$ cat config.mk
export PLATFORM = ihp-sg13g2
export DESIGN_NAME = fifo_wr_arbiter
export DESIGN_NICKNAME = d
export VERILOG_FILES = /design/src/rtl/fifo_wr_arbiter.sv
export SDC_FILE = /design/constraint.sdc
export NUM_CORES = 1
export LEC_CHECK = 0
export BUFFER_PORTS_ARGS = -buffer_cell sg13g2_buf_1
export CORE_AREA = 35 35 113 135
export DETAILED_ROUTE_END_ITERATION = 10
export DIE_AREA = 0 0 148 170
export PLACE_DENSITY = 0.55
export SYNTH_ARGS = -nofsm -noshare
export SYNTH_HDL_FRONTEND = slang
export SYNTH_SLANG_ARGS = --single-unit
$ cat constraint.sdc
create_clock -name wclk -period 3.8 [get_ports wclk]
set_input_delay 0.95 -clock wclk [delete_from_list [all_inputs] [get_ports wclk]]
set_output_delay 0.95 -clock wclk [all_outputs]
set_load 0.005 [all_outputs]
$ cat src/rtl/fifo_wr_arbiter.sv
// Write-side controller for the async FIFO. It arbitrates the single fifomem
// write port among NREQ requesters using round-robin with bounded bursts, owns
// the binary/Gray write pointer, and computes the registered full flag against
// the read pointer already synchronised into the write clock domain.
module fifo_wr_arbiter #(
    parameter int unsigned DATASIZE = 8,
    parameter int unsigned ADDRSIZE = 4,
    parameter int unsigned NREQ     = 4,
    parameter int unsigned MAXBURST = 4
) (
    input  logic                         wclk,
    input  logic                         wrst,
    input  logic [NREQ-1:0]              req,
    input  logic [NREQ*DATASIZE-1:0]     wdata_in,
    input  logic [ADDRSIZE:0]            wq2_rptr,
    output logic [NREQ-1:0]              ack,
    output logic                         winc,
    output logic [ADDRSIZE-1:0]          waddr,
    output logic [DATASIZE-1:0]          wdata,
    output logic                         wfull,
    output logic [ADDRSIZE:0]            wptr,
    output logic [$clog2(NREQ)-1:0]      owner
);

    localparam int unsigned OW = $clog2(NREQ);
    localparam int unsigned PW = ADDRSIZE + 1;
    localparam int unsigned BW = (MAXBURST > 1) ? $clog2(MAXBURST) : 1;

    typedef enum logic {
        S_IDLE  = 1'b0,
        S_GRANT = 1'b1
    } state_t;

    state_t              r_state;
    state_t              w_state_next;

    logic [OW-1:0]       r_owner;
    logic [OW-1:0]       r_rr_last;
    logic [BW-1:0]       r_burst_cnt;
    logic [PW-1:0]       r_wbin;
    logic [PW-1:0]       r_wptr;
    logic                r_wfull;

    logic [DATASIZE-1:0] w_slice [NREQ];
    logic [OW-1:0]       w_pick;
    logic                w_pick_found;
    int unsigned         w_pick_idx;
    logic                w_req_any;
    logic                w_req_own;
    logic                w_burst_last;
    logic                w_winc;
    logic [PW-1:0]       w_wbinnext;
    logic [PW-1:0]       w_wgnext;
    logic                w_full_next;

    // Split the flat data bus into one word per requester
    for (genvar g = 0; g < NREQ; g++) begin : g_slice
        assign w_slice[g] = wdata_in[g*DATASIZE +: DATASIZE];
    end

    // Round-robin pick: first requester above the last grant, wrapping
    always_comb begin
        w_pick       = r_rr_last;
        w_pick_found = 1'b0;
        w_pick_idx   = 0;
        for (int unsigned k = 1; k <= NREQ; k++) begin
            w_pick_idx = (32'(r_rr_last) + k) % NREQ;
            if (!w_pick_found && req[OW'(w_pick_idx)]) begin
                w_pick       = OW'(w_pick_idx);
                w_pick_found = 1'b1;
            end
        end
    end

    assign w_req_any    = |req;
    assign w_req_own    = req[r_owner];
    assign w_burst_last = (r_burst_cnt == BW'(MAXBURST - 1));

    // Write strobe only for the owner, never while full or in reset
    assign w_winc = (r_state == S_GRANT) & w_req_own & ~r_wfull & ~wrst;

    // Next pointer values and full compare, including any same-cycle write
    assign w_wbinnext  = r_wbin + PW'(w_winc);
    assign w_wgnext    = (w_wbinnext >> 1) ^ w_wbinnext;
    assign w_full_next = (w_wgnext == {~wq2_rptr[ADDRSIZE:ADDRSIZE-1],
                                       wq2_rptr[ADDRSIZE-2:0]});

    // FSM state register
    always_ff @(posedge wclk) begin
        if (wrst) begin
            r_state <= S_IDLE;
        end else begin
            r_state <= w_state_next;
        end
    end

    // FSM next state: grant on any request, release on drop or burst cap
    always_comb begin
        w_state_next = r_state;
        case (r_state)
            S_IDLE: begin
                if (w_req_any) begin
                    w_state_next = S_GRANT;
                end
            end
            S_GRANT: begin
                if (!w_req_own) begin
                    w_state_next = S_IDLE;
                end else if (w_winc && w_burst_last) begin
                    w_state_next = S_IDLE;
                end
            end
            default: w_state_next = S_IDLE;
        endcase
    end

    // Grant bookkeeping: owner, round-robin pointer and burst counter
    always_ff @(posedge wclk) begin
        if (wrst) begin
            r_owner     <= '0;
            r_rr_last   <= OW'(NREQ - 1);
            r_burst_cnt <= '0;
        end else if ((r_state == S_IDLE) && w_req_any) begin
            r_owner     <= w_pick;
            r_rr_last   <= w_pick;
            r_burst_cnt <= '0;
        end else if (w_winc) begin
            r_burst_cnt <= r_burst_cnt + BW'(1);
        end
    end

    // Write pointer (binary and Gray) and registered full flag
    always_ff @(posedge wclk) begin
        if (wrst) begin
            r_wbin  <= '0;
            r_wptr  <= '0;
            r_wfull <= 1'b0;
        end else begin
            r_wbin  <= w_wbinnext;
            r_wptr  <= w_wgnext;
            r_wfull <= w_full_next;
        end
    end

    // One-hot acknowledge to the owner on each write
    always_comb begin
        ack = '0;
        if (w_winc) begin
            ack[r_owner] = 1'b1;
        end
    end

    assign winc  = w_winc;
    assign waddr = r_wbin[ADDRSIZE-1:0];
    assign wdata = w_slice[r_owner];
    assign wfull = r_wfull;
    assign wptr  = r_wptr;
    assign owner = r_owner;

endmodule

======== Word-level counts from Yosys, hierarchy flattened ========
Cells that the tools add are included.
word-level totals
  bits in writable memories ............... 0
  latch bits .............................. 0
  memories ................................ 0
  output and inout bits ................... 25
  bits of input ports ..................... 43
  bits in read-only memories .............. 0
  logic and storage cells ................. 69
  flip-flop bits (word level) ............. 18
operators by class
  magnitude comparators ................... 7
  div/mod/pow operators ................... 0
  bitwise gates (word level) .............. 9
  $mul .................................... 0
  add/subtract/negate cells ............... 6
  muxes and demuxes ....................... 27
  shifts and indexed selects .............. 0
  reduce and logical (&&, ||, !) cells .... 11
  equality and inequality tests ........... 2
operators with widths
  cell                 number
  $bmux 8 s2           1
  $mux 8               2
  $lt 2x3->1 const B   5
  $mux 1               12
  $bmux 1 s2           5
  $mux 2               4
  $add 2x1->2 const B  3
  $logic_and 1x1->1    6
  $add 5x1->5          1
  $eq 5x5->1           1
  $xor 4x5->5          1
  $add 2x2->2 const B  2
  $mux 4               1
  $reduce_or 4->1      1
  $and 1x1->1          3
  $ge 3x3->1 const B   1
  $logic_not 1->1      3
  $not 1->1            3
  $not 2->3            1
  $demux 1 s2          1
  $eq 2x2->1 const B   1
  $ge 2x1->1 const B   1
  $not 2->2            1
  $pmux 1 s2           1
  $reduce_or 2->1      1

======== Longest topological paths before layout ========
Gate-level depths: netlist (run 1).
  word-level depth ........................ 13
  mapped depth ............................ 8
  depth with buffers taken out ............ 7

======== Worst setup path before layout (run 1) ========
No wires, ideal clock.
  path type ............................... in2out
  start point ............................. input req[1]
  end point ............................... output ack[1]
  path buffers ............................ 1
  arrival time ............................ 1.633 ns
  path slack .............................. 1.217 ns
  data required time ...................... 2.850 ns
  cell stages on the path ................. 5
  cells stage by stage .................... mux4_1 nand3_1 inv_2 buf_2 and3_1
on the way
  word-level cells in the longest chain between the ends .. 6
ends and longest elaborated chain
  item                          RTL line  text
  start: declaration            13        input logic [NREQ-1:0] req,
  $bmux 1 s2                    76        assign w_req_own = req[r_owner];
  $mux 1 (implied by the code)  76
  $and 1x1->1 (3 in series)     80        assign w_winc = (r_state == S_GRANT) & w_req_own & ~r_wfull & ~wrst;
  net winc                      17        output logic winc,
  $mux 4                        148       if (w_winc) begin
  end: declaration              16        output logic [NREQ-1:0] ack,
The timed path passes the listed nets, and every way through them passes these cells. The select of a mux whose other input is x is not followed.

======== Final worst setup path (run 1) ========
  start point ............................. input req[3]
  end point ............................... output winc
on the way
  word-level cells in the longest chain between the ends .. 5
ends and longest elaborated chain
  item                          RTL line
  $bmux 1 s2                    76
  $mux 1 (implied by the code)  76
  $and 1x1->1 (3 in series)     80
  end: declaration              17
No other way between the ends. The select of a mux whose other input is x is not followed.

==> results of run 1 <==
per-layer routing:
layer / GRT usage [%] / part of all wire [%]
Metal2: 8.828 / 54
Metal3: 5.699 / 46
Metal5: 0 / 0
Metal4: 0 / 0.41
cells by family (layout without fill, tap and decap cells):
group | count (synthesis) | count (layout) | share of synthesized area (%)
buffers and inverters | 15 | 93 | 5.144
muxes | 10 | 10 | 16.37
and+or+nand+nor | 57 | 57 | 21.59
xor gates and xnor gates | 18 | 18 | 11.22
AOI/OAI and AO/OA | 23 | 23 | 9.584
DFF | 17 | 17 | 35.78
other | 1 | 17 | 0.3118
final timing paths:
kind                                        to  slack [ps]  depth (start not counted)
worst max-delay path                      winc        1010                          6
worst min-delay path            r_burst_cnt[0]         330                          2
worst max register to register           wfull        2000                          9
worst min register to register  r_burst_cnt[0]         330                          2
per-stage QoR:
step                util [%]  power (µW)  setup WS (ps)  area [µm²]
floorplan                  -       366.6           1217        2444
global placement       39.88       409.0           1000        2930
detailed placement     39.88       410.5          968.6        2930
CTS                    41.09       506.2          961.2        3019
global route           41.09       526.6          879.6        3019
finish                 41.09       499.5           1006        3019
registers in the layout, summed over array words and instances (netlist names):
register / cells
r_wbin: 5
wptr: 4
owner: 2
r_burst_cnt: 2
r_rr_last: 2
r_state: 1
wfull: 1
layout by cell type, fill, tap and decap left out, drive strengths merged, types with 4 or more instances in the layout:
cell | synthesis | layout
a21oi | 12 | 12
and2 | 4 | 4
buf | 8 | 83
dfrbpq | 17 | 17
inv | 7 | 10
mux4 | 10 | 10
nand2 | 8 | 8
nand3 | 4 | 4
nor2 | 15 | 15
nor2b | 6 | 6
nor3 | 10 | 10
o21ai | 6 | 6
tiehi | 1 | 17
xnor2 | 9 | 9
xor2 | 9 | 9
worst max-delay path: stages:
cell,delay [ps]
buf_1,100
mux4_1,220
nand3_1,210
inv_2,70
buf_1,170
buf_1,130
layout make-up:
| type | instances | area (µm²) |
|---|---|---|
| clock buffers | 5 | 72.58 |
| clock inverters | 3 | 16.33 |
| fillers | 485 | 4329 |
| inverters | 7 | 39.92 |
| multi-input cells | 108 | 1368 |
| flip-flops and latches | 17 | 832.8 |
| tie cells | 17 | 123.4 |
| repair buffers | 78 | 566.1 |
where the power goes:
part	internal (µW)	switching (µW)
Clock	50.6	43.3
Sequential	257	12.4
Combinational	75.4	60.5
==> results.md, run 1 <==
* Critical path required time at 2850 ps
* Hold slack final at 331.7 ps
* Fin. Hold Viols at 0
* Cell area power density at 165.4 mW/mm²
* Max-slew violation count at 0
* Min cycle time layout at 2794 ps
* Root buffer cell: buf_4
* Via density at 5.166
* All-Layer GR Usage at 3.553%
* Vias post-DR at 1214
* Critical Path Source: req[3]
* Tap Count at 0
* Dpl cells at 227
* Cts hold-fix bufs at 0
* Routed Metal2 length at 3.562 mm
* CTS resizes at 0
* Metal3 Wirelength at 2.998 mm
* CP startpoint kind: input pin
* WL/cell at 28.03 µm
* Register area share after synthesis at 35.78%
* Largest net degree at the start of global routing at 9
* HP Start: r_burst_cnt[0]
* Critical path endpoint category: output port
* Htree depth at 2
* Most frequent cell after synthesis: dfrbpq_1
* Status: complete, no violations
* Congestion Overflow GR at 0
* Prevailing post-synth register cell: dfrbpq_1
* Share of post-route cells with drive strength above 1 at 2.979%
* Initial antenna violation count at 0
* Skew final at 4.166 ps
* RSZ-0062 raised after global routing: no
* Crit Path Max Fanout at 8
* CTS tree: built
* R2r startpoint: owner[1]
* IO Port Bufs at 67
* IO Pins at 68
* Clk slew on worst S/H paths at 40 ps
* Max Fclk at 357.9 MHz
* Yosys top cell area share at 35.78%
* Vias in the first global route at 1290
* Leading area contributor after synthesis: dfrbpq_1
* Cell count after synthesis at 141
* WL final at 6.588 mm
* YS warnings at 1
* Diode count at 0
* First-pass GRT wire length at 9.374 mm
* Gpl congestion at 0.5861
* Chip Height at 170 µm
* Clock sink total at 17
* Number of synthesized register bits at 17
* Unique masters post-synth at 26
* Starting DRT DRC Count at 68
* Maximum vdd ir drop at 1165 µV
* Count of final setup violators at 0
* Max Cap Viol at 0
* Worst-skew pair later-pin latency at 190 ps
* Starting density of the core at 31.68%
* Post-Syn Area at 0.002328 mm²
* List of most frequent post-synthesis cells: 17 x dfrbpq_1, 15 x nor2_1, 12 x a21oi_1
* Die area at 0.02516 mm²
* Pleak at 0.2776 µW
* Non-filler cells, final at 235
* Tcrit/Tclk final at 73.53%
* Max Root-Sink Buffers at 2
* Std-Cell Rows at 25
* Slew Limit Headroom at 89.10%
* Total Neg Setup Slack at 0 ps
* Worst min path class: reg -> reg
* Die W at 148 µm
* Max-fanout violation count at 0
* Fin nets at 277
* Slew @ Worst Pin at 273.4 ps
* Dpl hpwl at 5.838 mm
* CTS buffer count at 5
* Post-route ant nets at 0
* Post-CTS Setup Repair Bufs at 0
* Top post-synthesis cells by area: dfrbpq_1 36%, mux4_1 16%, xnor2_1 5.6%
* Core ar. at 0.007348 mm²
* Metal4 wire len at 27 µm
* WS Path Type: in -> out
* Critical path arrival at 1840 ps
* Post-Syn Area per Cell at 16.51 µm²
* DRC at 0
* P&R area growth vs syn at 29.70%
* Detailed Routing Iterations Pass 1 at 4
(Power assumes the default switching activity.)
==> run 2, diff against run 1 <==
- ABC_AREA: unset -> 1
- CORE_AREA: 35 35 113 135 -> 35 35 112 134
- DIE_AREA: 0 0 148 170 -> 0 0 147 169
- clock period: 3.8 -> 2.7 ns (I/O delays scaled with it)
==> run 2 against run 1 <==
Combinational power increased to 2.7 times the previous value. Total power rose by 84%. Highest routed layer unchanged. First-iteration DRC count is 12% lower. Final area down 1.3%. Largest cell class unchanged.
==> results.md, run 2 <==
* Status: complete, no violations (unchanged)
* Worst-skew pair later-pin latency at 180 ps (was 190 ps)
* Most frequent cells in the layout: 71 x buf_1, 46 x nand2_1, 29 x inv_1, 24 x nand3_1 (was 78 x buf_1, 17 x dfrbpq_1, 17 x tiehi, 15 x nor2_1, 12 x a21oi_1)
* Register area share after synthesis at 36.73% (was 35.78%)
* Complex-gate fraction of the synthesized area at 12.54% (was 9.584%)
* Post-Syn Area per Cell at 12.00 µm² (was 16.51 µm²)
* Largest net degree at the start of global routing at 9 (unchanged)
* Std-Cell Rows at 25 (unchanged)
* Crit Path Max Fanout at 6 (was 8)
* Most frequent cell after synthesis: nand2_1 (was dfrbpq_1)
* Leading area contributor after synthesis: dfrbpq_1 (unchanged)
* Count of final setup violators at 0 (unchanged)
* Flip-flop count of the largest register, all copies and words added at 5 (unchanged)
* FF-to-FF End: wfull (unchanged)
* Post-CTS Setup Repair Bufs at 0 (unchanged)
* Initial antenna violation count at 0 (unchanged)
* Largest family of logic cells by synthesized area: simple AND/OR/NAND/NOR gates (unchanged)
* Dpl hpwl at 5.970 mm (was 5.838 mm)
* Clk slew on worst S/H paths at 40 ps (about the same)
* Top reg by flops: r_wbin (unchanged)
* Hold Path Sink: r_burst_cnt[1] (was r_burst_cnt[0])
* Max Fclk at 469.5 MHz
* Max-slew violation count at 0 (unchanged)
* Slew Limit Headroom at 92.39% (was 89.10%)
* Vias in the first global route at 1499 (was 1290)
* Die area at 0.02484 mm² (was 0.02516 mm²)
* Post-route ant nets at 0 (unchanged)
* WS Path Type: in -> out (unchanged)
* Prevailing post-synth register cell: dfrbpq_1 (unchanged)
* First-pass GRT wire length at 9.936 mm (was 9.374 mm)
* P&R area growth vs syn at 31.44% (was 29.70%)
* Place WS at 565.3 ps (was 968.6 ps)
* Max-fanout violation count at 0 (unchanged)
* Htree depth at 2 (unchanged)
* CTS tree: built (unchanged)
* Critical Path Source: req[2] (was req[3])
* List of most frequent post-synthesis cells: 46 x nand2_1, 26 x inv_1, 24 x nand3_1 (was 17 x dfrbpq_1, 15 x nor2_1, 12 x a21oi_1)
* Share of post-route cells with drive strength above 1 at 5.654% (was 2.979%)
* Maximum vdd ir drop at 2180 µV (was 1165 µV)
* Fin nets at 325 (was 277)
* Via density at 5.078 (was 5.166)
* Tap Count at 0 (unchanged)
* IO Pins at 68 (unchanged)
* Cell count after synthesis at 189 (was 141)
* Number of synthesized register bits at 17 (unchanged)
* Post-synthesis simple-gate area fraction at 43.21% (was 21.59%)
* Detailed Routing Iterations Pass 1 at 4 (unchanged)
* Worst min path class: reg -> reg (unchanged)
* Unique masters post-synth at 23 (was 26)
* Die W at 147 µm (was 148 µm)
* All-Layer GR Usage at 3.666% (was 3.553%)
* WL/cell at 23.84 µm (was 28.03 µm)
* DRC at 0 (unchanged)
* Critical path required time at 2030 ps (was 2850 ps)
* Post-synthesis xor/xnor area fraction at 0.6401% (was 11.22%)
* Max Cap Viol at 0 (unchanged)
* Critical path arrival at 1460 ps (was 1840 ps)
* Worst Setup Slack, final at 570.0 ps (was 1006 ps)
* IO Port Bufs at 67 (unchanged)
* Commonest non-fill, non-tap cell in the layout: buf_1 (unchanged)
* Root buffer cell: buf_4 (unchanged)
* Fin. Hold Viols at 0 (unchanged)
* Diode count at 0 (unchanged)
* Skew final at 3.625 ps (was 4.166 ps)
* Flop-to-flop setup slack at 1240 ps (was 2000 ps)
* Starting DRT DRC Count at 60 (was 68)
* Post-Syn Area at 0.002268 mm² (was 0.002328 mm²)
* Pleak at 0.2698 µW (was 0.2776 µW)
* CTS buffer count at 5 (unchanged)
* Gpl congestion at 0.5857 (was 0.5861)
* Max Root-Sink Buffers at 2 (unchanged)
* Chip Height at 169 µm (was 170 µm)
* FF-to-FF path depth at 13 (was 9)
* Total Neg Setup Slack at 0 ps (unchanged)
* Core ar. at 0.007258 mm² (was 0.007348 mm²)
* RSZ-0062 raised after global routing: no (unchanged)
* WL final at 6.747 mm (was 6.588 mm)
* Min cycle time layout at 2130 ps
* R2r startpoint: owner[0] (was owner[1])
* Slew @ Worst Pin at 190.7 ps (was 273.4 ps)
* Tcrit/Tclk final at 78.89%
* Cts hold-fix bufs at 0 (unchanged)
* Hold Path Stages at 2 (unchanged)
* Top post-synthesis cells by area: dfrbpq_1 37%, nand2_1 15%, nand3_1 9.6% (was dfrbpq_1 36%, mux4_1 16%, xnor2_1 5.6%)
* Starting density of the core at 31.25% (was 31.68%)
* YS warnings at 1 (unchanged)
* Post-synthesis mux area share at 0% (was 16.37%)
* Yosys top cell area share at 36.73% (was 35.78%)
* Congestion Overflow GR at 0 (unchanged)
* Vias post-DR at 1437 (was 1214)
* Critical path endpoint category: output port (unchanged)
* Cell area power density at 308.1 mW/mm² (was 165.4 mW/mm²)
* HP Start: r_burst_cnt[1] (was r_burst_cnt[0])
* Clock sink total at 17 (unchanged)
* CP startpoint kind: input pin (unchanged)
* CTS resizes at 0 (unchanged)
run 2: layer usage:
metal	track usage (%)	wire, µm	vias to the layer above
Metal4	0	101	0
Metal2	7.776	3013	611
Metal1	-	-	814
Metal5	0	0	-
Metal3	6.940	3632	12
run 2: cell families (layout without fill, tap and decap cells):
family                    Yosys count  after routing
xor gates and xnor gates            1              1
AOI/OAI and AO/OA                  29             29
and+or+nand+nor                   114            114
DFF                                17             17
other                               1             17
buffers and inverters              27            105
run 2: through the flow:
step	util (%)	std cells	area (µm²)	power [µW]	hold WS (ps)
after floorplan	-	205	2384	654.1	292.8
after detailed placement	39.85	275	2892	796.8	319.2
after CTS	41.08	283	2981	933.4	328.0
after global routing	41.08	283	2981	993.5	367.2
final	41.08	283	2981	918.5	325.1
after global placement	39.85	275	2892	796.9	312.6
run 2: report_power, final:
| group | switching [µW] | internal (µW) |
|---|---|---|
| logic | 218 | 150 |
| clock network | 61.3 | 71.3 |
| registers | 33.1 | 385 |
run 2: cell type report:
type	instances	area, µm²
fill	508	4277
multi-input combinational	144	1279
sequential	17	832.8
timing repair buffer	71	515.3
inverter	26	141.5
tie	17	123.4
clock buffer	5	72.58
clock inverter	3	16.33
run 2: worst max-delay path by stage:
| stage | endpoint | slack (ps) | depth (start not counted) |
|---|---|---|---|
| floorplan | ack[3] | 870 | 6 |
| global placement | ack[3] | 600 | 8 |
| detailed placement | ack[1] | 570 | 8 |
| CTS | ack[1] | 560 | 8 |
| global route | ack[2] | 450 | 8 |
| finish | ack[1] | 570 | 8 |
run 2: critical path, stage by stage:
cell	delay, ps
buf_1	90
nand3_1	90
nand2_1	70
nor2_2	60
nor2_1	100
nand2_1	190
nor2b_1	90
buf_1	100
==> run 3, diff against run 2 <==
- clock period: 2.7 -> 2.1 ns (I/O delays scaled with it)
==> run 3 against run 2 <==
Final area grew 0.24%. Die area is the same. Hold slack gained 0.60 ps. Critical path type unchanged. Total power grew 29%.
==> results.md, run 3 (same netlist as run 2, synthesis figures left out) <==
* CTS tree: built (unchanged)
* FF-to-FF path depth at 11 (was 13)
* Slew @ Worst Pin at 190.8 ps (was 190.7 ps)
* Max Root-Sink Buffers at 2 (unchanged)
* CP cell instances: buf_1, nand3_1, nand2_1, nor2_2, nor2_1, nand2_1, nor2_1, buf_1 (was buf_1, nand3_1, nand2_1, nor2_2, nor2_1, nand2_1, nor2b_1, buf_1)
* Hold Path Sink: r_burst_cnt[1] (unchanged)
* Clock sink total at 17 (unchanged)
* Detailed Routing Iterations Pass 1 at 4 (unchanged)
* All-Layer GR Usage at 3.670% (was 3.666%)
* CTS buffer count at 5 (unchanged)
* Maximum vdd ir drop at 3333 µV (was 2180 µV)
* Skew final at 3.855 ps (was 3.625 ps)
* Gpl congestion at 0.5811 (was 0.5857)
* Fin nets at 326 (was 325)
* WS Path Type: in -> out (unchanged)
* Slowest cell on the critical path: nand2_1 (unchanged)
* Tcrit/Tclk final at 86.12%
* CTS resizes at 0 (unchanged)
* IO Port Bufs at 67 (unchanged)
* Max-slew violation count at 0 (unchanged)
* WP depth at 8 (unchanged)
* Via density at 5.158 (was 5.078)
* Filler instances at 487 (was 508)
* Worst-skew pair later-pin latency at 190 ps (was 180 ps)
* Critical path arrival at 1280 ps (was 1460 ps)
* Non-filler cells, final at 284 (was 283)
* HP Start: r_burst_cnt[1] (unchanged)
* First-pass GRT wire length at 10.01 mm (was 9.936 mm)
* Congestion Overflow GR at 0 (unchanged)
* Status: complete, no violations (unchanged)
* Worst min path class: reg -> reg (unchanged)
* Most frequent cells in the layout: 72 x buf_1, 46 x nand2_1, 29 x inv_1, 24 x nand3_1 (was 71 x buf_1, 46 x nand2_1, 29 x inv_1, 24 x nand3_1)
* Starting DRT DRC Count at 82 (was 60)
* Metal3 Wirelength at 3.708 mm (was 3.632 mm)
* Tap Count at 0 (unchanged)
* Count of final setup violators at 0 (unchanged)
* Vias post-DR at 1465 (was 1437)
* Die area at 0.02484 mm² (unchanged)
* Min cycle time layout at 1808 ps
* Clk slew on worst S/H paths at 40 ps (about the same)
* Largest net degree at the start of global routing at 9 (unchanged)
* FF-to-FF End: wfull (unchanged)
* Area after DPL at 0.002899 mm² (was 0.002892 mm²)
* Chip Height at 169 µm (unchanged)
* Pleak at 0.2730 µW (was 0.2698 µW)
* P&R area growth vs syn at 31.76% (was 31.44%)
* Slew Limit Headroom at 92.39% (about the same)
* Flip-flop count of the largest register, all copies and words added at 5 (unchanged)
* IO Pins at 68 (unchanged)
* Dpl hpwl at 5.912 mm (was 5.970 mm)
* Largest delay share family, worst path: simple AND/OR/NAND/NOR gates (unchanged)
* Total Neg Setup Slack at 0 ps (unchanged)
* Share of post-route cells with drive strength above 1 at 5.634% (was 5.654%)
* Metal4 wire len at 91 µm (was 101 µm)
* Initial antenna violation count at 0 (unchanged)
* Commonest non-fill, non-tap cell in the layout: buf_1 (unchanged)
* Core ar. at 0.007258 mm² (unchanged)
* Critical path's largest stage delay at 180 ps (was 190 ps)
* Critical path required time at 1570 ps (was 2030 ps)
* Dpl cells at 276 (was 275)
* WL final at 6.662 mm (was 6.747 mm)
* Cell area power density at 396.3 mW/mm² (was 308.1 mW/mm²)
* Die W at 147 µm (unchanged)
* R2r startpoint: owner[0] (unchanged)
* Hold Path Stages at 2 (unchanged)
* Tot Pwr at 1184 µW (was 918.5 µW)
* Std-Cell Rows at 25 (unchanged)
* Hold slack final at 325.7 ps (was 325.1 ps)
* DRC at 0 (unchanged)
* WL/cell at 23.46 µm (was 23.84 µm)
* Starting density of the core at 31.25% (unchanged)
* Max Fclk at 552.9 MHz
* Diode count at 0 (unchanged)
* Max Cap Viol at 0 (unchanged)
* Post-route ant nets at 0 (unchanged)
* RSZ-0062 raised after global routing: no (unchanged)
* Htree depth at 2 (unchanged)
* Crit Path Max Fanout at 6 (unchanged)
* Final instance area at 0.002988 mm² (was 0.002981 mm²)
* Post-CTS Setup Repair Bufs at 0 (unchanged)
* Max-fanout violation count at 0 (unchanged)
* Routed Metal2 length at 2.863 mm (was 3.013 mm)
* Top layer used by detailed routing: Metal4 (unchanged)
* Flop-to-flop setup slack at 600 ps (was 1240 ps)
* Cts hold-fix bufs at 0 (unchanged)
* Vias in the first global route at 1462 (was 1499)
* Fin. Hold Viols at 0 (unchanged)
* Critical path endpoint category: output port (unchanged)
* CP startpoint kind: input pin (unchanged)
* Root buffer cell: buf_4 (unchanged)
* Bufs and invs on worst path at 2 (unchanged)
* Top reg by flops: r_wbin (unchanged)
==> run 3: changes by cell type in the layout (fill, tap and decap cells not counted), sizes merged <==
cell	previous run	this run
buf	76	77
==> run 3: worst min-delay path: stages (launching register included) <==
cell and delay, ps:
dfrbpq_1 190, nor2_1 60, nor3_1 40
==> run 3: area by class of cell <==
| cell class | count | area, µm² | area share (%) |
|---|---|---|---|
| clock inverter | 3 | 16.33 | 0.5464 |
| inverter | 26 | 141.5 | 4.736 |
| sequential | 17 | 832.8 | 27.87 |
| tie | 17 | 123.4 | 4.129 |
| multi-input combinational | 144 | 1279 | 42.81 |
| timing repair buffer | 72 | 522.5 | 17.49 |
| clock buffer | 5 | 72.58 | 2.429 |
==> run 3: through the flow <==
step                      setup slack [ps]  util, %
after detailed placement             269.9    39.95
after global placement               295.5    39.95
after global routing                 139.4    41.18
after CTS                            270.2    41.18
final                                291.5    41.18
after floorplan                      568.7        -
==> run 3: metal layers <==
layer   track usage (%)  vias to the layer above
Metal1                -                      812
Metal2            7.722                      641
Metal3            6.996                       12
Metal5                0                        -
Metal4                0                        0
==> run 3: where the power goes <==
part	switching, µW	internal (µW)	total, µW
registers	43.6	495	539
clock network	81.7	91.7	174
logic	279	193	472
==> run 3: worst max path at each step <==
stage,from,slack [ps],to
4_1_cts,req[2],270,ack[3]
6_report,req[2],290,ack[3]
5_1_grt,req[2],140,ack[1]
3_3_place_gp,wrst,300,wfull
2_1_floorplan,req[3],570,ack[3]
3_5_place_dp,req[1],270,ack[3]
